<file path="config.mk">
export PLATFORM = asap7
export DESIGN_NAME = redux_imem_loader
export DESIGN_NICKNAME = d
export VERILOG_FILES = /design/src/rtl/redux_imem_loader.sv
export SDC_FILE = /design/constraint.sdc
export NUM_CORES = 2
export LEC_CHECK = 0
export ABC_AREA = 1
export BUFFER_PORTS_ARGS = -buffer_cell BUFx3_ASAP7_75t_R
export CAP_MARGIN = 20
export CORE_UTILIZATION = 45
export CORNER = BC
export CTS_CLUSTER_SIZE = 12
export DETAILED_ROUTE_END_ITERATION = 6
export SYNTH_ARGS = -nofsm -noshare
export SYNTH_HDL_FRONTEND = slang
export SYNTH_SLANG_ARGS = --single-unit
</file>
<file path="constraint.sdc">
# times in ps, capacitances in fF
create_clock -name clk -period 270 [get_ports clk]
set_input_delay 54 -clock clk [delete_from_list [all_inputs] [get_ports clk]]
set_output_delay 54 -clock clk [all_outputs]
set_load 1 [all_outputs]
</file>
<file path="src/rtl/redux_imem_loader.sv">
// Redux-V program loader and byte-wide instruction RAM with combinational fetch.
// Define REDUX_LOADER_FILL_EN to zero unloaded RAM before releasing the CPU.
module redux_imem_loader #(
  parameter int ADDR_W = 8
) (
  input  logic              clk,
  input  logic              rst,
  input  logic              in_valid,
  output logic              in_ready,
  input  logic [7:0]        in_data,
  input  logic              in_last,
  input  logic [7:0]        endereco,
  output logic [7:0]        instrucao,
  output logic              cpu_hold,
  output logic              load_done,
  output logic [ADDR_W:0]   load_count,
  output logic              err_overflow
);

`ifdef REDUX_LOADER_FILL_EN
  typedef enum logic [1:0] {
    LOAD = 2'd0,
    FILL = 2'd1,
    RUN  = 2'd2
  } state_e;
`else
  typedef enum logic [1:0] {
    LOAD = 2'd0,
    RUN  = 2'd2
  } state_e;
`endif

  localparam int DEPTH = 2 ** ADDR_W;

  state_e              state_q, state_d;
  logic [ADDR_W-1:0]   ptr_q, ptr_d;
  logic [ADDR_W:0]     cnt_q, cnt_d;
  logic                err_q, err_d;
  logic                rdy_q, hold_q, done_q;
  logic                we;
  logic [7:0]          wdata;
  logic [7:0]          mem [DEPTH];
  logic [ADDR_W-1:0]   rd_addr;

  always_comb begin
    state_d = state_q;
    ptr_d   = ptr_q;
    cnt_d   = cnt_q;
    err_d   = err_q;
    we      = 1'b0;
    wdata   = in_data;
    unique case (state_q)
      LOAD: begin
        if (in_valid) begin
          we    = 1'b1;
          ptr_d = ptr_q + 1'b1;
          cnt_d = cnt_q + 1'b1;
          if (ptr_q == '1) begin
            state_d = RUN;
            err_d   = !in_last;
          end else if (in_last) begin
`ifdef REDUX_LOADER_FILL_EN
            state_d = FILL;
`else
            state_d = RUN;
`endif
          end
        end
      end
`ifdef REDUX_LOADER_FILL_EN
      FILL: begin
        we    = 1'b1;
        wdata = 8'h00;
        ptr_d = ptr_q + 1'b1;
        if (ptr_q == '1) state_d = RUN;
      end
`endif
      RUN: ;
      default: state_d = LOAD;
    endcase
  end

  // Handshake outputs are registered from the next state, so they decode state_q.
  always_ff @(posedge clk) begin
    if (rst) begin
      state_q <= LOAD;
      ptr_q   <= '0;
      cnt_q   <= '0;
      err_q   <= 1'b0;
      rdy_q   <= 1'b1;
      hold_q  <= 1'b1;
      done_q  <= 1'b0;
    end else begin
      state_q <= state_d;
      ptr_q   <= ptr_d;
      cnt_q   <= cnt_d;
      err_q   <= err_d;
      rdy_q   <= (state_d == LOAD);
      hold_q  <= (state_d != RUN);
      done_q  <= (state_d == RUN);
    end
  end

  always_ff @(posedge clk) begin
    if (we && !rst) mem[ptr_q] <= wdata;
  end

  assign rd_addr      = ADDR_W'(endereco);
  assign instrucao    = mem[rd_addr];
  assign in_ready     = rdy_q;
  assign cpu_hold     = hold_q;
  assign load_done    = done_q;
  assign load_count   = cnt_q;
  assign err_overflow = err_q;

endmodule
</file>
==> metrics.txt <==
first-pass GRT wire length 54.9 mm; Placement Rows roughly 210; DR vias/cell 8.09; clock sinks 2068; Die X just under 60 um; Gate Count Post-Synth 11598; routed wire length 37.8 mm; Reg-to-Reg Start ptr_q[1]; FF-to-FF End mem[211][7]; CTS HTree Levels 4; top post-synthesis cells by area DFFHQNx1 (40%), NOR2x1 (17%), AO21x1 (12%), OAI21x1 (9.4%), OA21x2 (3.8%); Layout fillers roughly 16000; syn avg cell area 0.129 um^2; VDD IR-drop max 8.69 mV; Inserted Diodes 0; commonest non-fill, non-tap cell in the layout NOR2x1; outcome complete, but fails checks; failing checks setup timing; pin count of the biggest net entering global routing 61; Critical Path AT 345 ps; CP startpoint kind input pin; worst hold endpoint mem[251][2]; DRT antenna net count 0; FF-to-FF setup slack 10 ps; Final period util 148%; placement-stage cell area 0.00154 mm^2; Main synth FF type DFFHQNx1; DR vias roughly 100k; Remaining DRCs 0; port bufs 40; ratio of cells with drive above 1 in the final layout 19.7%; fmax between 2000 and 3000 MHz; Min-Delay Path Depth 5; crit path max fanout 10; Die ar. 0.00356 mm^2; most frequent cells in the layout NOR2x1 (2941), DFFHQNx1 (2068), AO21x1 (2027); hold_sp in_data[2]; Worst-Margin Slew 177 ps; fin worst setup slack -129 ps; Max-Cap Viols 0; LEAKAGE ~1100 nW; critical path type input pin to output pin; HPWL Detailed 25.8 mm; HP Class input pin to register; Pwr Density 17600 mW/mm^2; die span in y 59.6 um; crit path time final 399 ps; pre-CTS setup slack -149 ps; Mapped Area 0.00150 mm^2; total track usage around an eighth; top-area cell type share of the netlist area 40.3%; total core area 0.00331 mm^2; leading area contributor after synthesis DFFHQNx1; Synthesized Nets 11618; Layout Nets 11869; Max clock buf depth 4; Final Max Tran Viols 0; area of the multi-input gates 783 um^2; IO Pins 41; Reg2Reg Depth 7; Tot Pwr between 20 and 30 mW; asr flop ratio synth 0%; GPL Wtd Cong ~0.59; initial core utilization 45.2%; CTS root buf BUFx16f; Clock Latency Late Sink 99 ps; Overflow after GRT 0; register area share after synthesis approximately two fifths; 1st-iter DRT viols around 1800; Worst Path Required 216 ps; synth warn 1; final hold vios 0; Routed WL per cell 3.02 um; Setup Viol. Count Final 8; RSZ-0062 raised after global routing yes; post-synth cell types 33; Slew HR ~45%; drt first pass iters 5; synthesized flop and latch total 2068; CTS clk-pin slew, worst paths 10 ps; CTS Buf Count 194; vias in the first global route just under 90000; Area Growth Syn to Fin 9.48%; Sequential Area 603 um^2; cell area after layout 0.00164 mm^2; Setup crit end kind output pin; final clock skew 8.97 ps; CTS tree built
[cells by family after synthesis]
group | after synthesis | share of synthesized area, %
AOI/OAI and AO/OA | 4452 | 30.6
and+or+nand+nor | 3568 | 21.8
buffers and inverters | 1510 | 7.28
DFF | 2068 | 40.3
[per-stage QoR]
stage,setup TNS [ps],hold slack [ps],instances,util [%]
floorplan,-1.20,35.1,11598,-
global placement,-996,36.3,12177,46.4
detailed placement,-1177,36.3,12177,46.4
CTS,-918,0.378,12457,49.3
global route,-1029,14.3,12500,49.4
finish,-951,24.7,12500,49.4
[final cells by class]
cell class | instances | share of cell area [%]
inverters | 525 | 1.44
repair buffers | 1039 | 7.38
repair inverters | 1 | 0.00891
well taps | 641 | 1.14
multi-input cells | 8020 | 47.9
clock inverters | 8 | 0.143
flip-flops and latches | 2068 | 36.8
clock buffers | 198 | 5.17
[worst max-delay path, stage by stage]
cell and delay, ps:
BUFx16f 12, INVx13 10, BUFx4f 16, BUFx6f 14, BUFx12f 23, BUFx3 15
OA21x2 17, AO21x1 16, OAI21x1 12, NOR2x1 13, NOR2x1 18, NOR2x1 12
NOR2x1 17, NOR2x1 22, NOR2x2 16, BUFx3 17
[flip-flops by register name, indices dropped and copies added, names as in the netlist]
| name | flops |
|---|---|
| mem | 2048 |
| load_count | 9 |
| ptr_q | 8 |
| err_overflow | 1 |
| in_ready | 1 |
| state_q | 1 |
[power by group]
group | internal (mW) | leakage [nW] | total, mW | switching, mW
Combinational | 1.06 | 707 | 2.78 | 1.72
Clock | 9.55 | 89.6 | 14.2 | 4.69
Sequential | 11.7 | 257 | 11.7 | 0.0573
Total | 22.3 | 1050 | 28.7 | 6.47
[Yosys cell counts (all sizes together), types with 11 or more instances]
cell    count
AOI211    142
DFFHQN   2068
OR5        11
AND2       17
OR2        86
OAI21    1207
INV       525
AO21     2220
AND3       42
AOI21     319
NOR2     3156
NAND2     245
BUF       985
OA21      555
[worst max path at each step]
stage	start	to	slack [ps]	depth (start not counted)
after floorplan	endereco[2]	instrucao[3]	-0.6	11
after global placement	endereco[0]	instrucao[6]	-128	14
after detailed placement	endereco[0]	instrucao[6]	-149	14
after CTS	mem[243][6]	instrucao[6]	-128	10
after global routing	endereco[0]	instrucao[2]	-133	13
final	endereco[0]	instrucao[4]	-129	16
[layer usage]
metal | vias up | track usage (%) | routed length (um)
M1 | 38484 | - | -
M5 | 2 | 1.88 | 784
M7 | - | 0 | 8
M3 | 4750 | 25.6 | 18500
M4 | 476 | 2.08 | 3110
M6 | 2 | 0 | 0
M2 | 57363 | 30.5 | 15400
[repair_timing]
item	in CTS	in global routing
hold endpoints to repair	231	0
endpoints found under the setup margin	8	10
hold buffers	37	0
pin swaps	54	51
gates cloned	4	3
setup buffers	33	41
gates resized for setup	35	42
(Power assumes the default switching activity.)
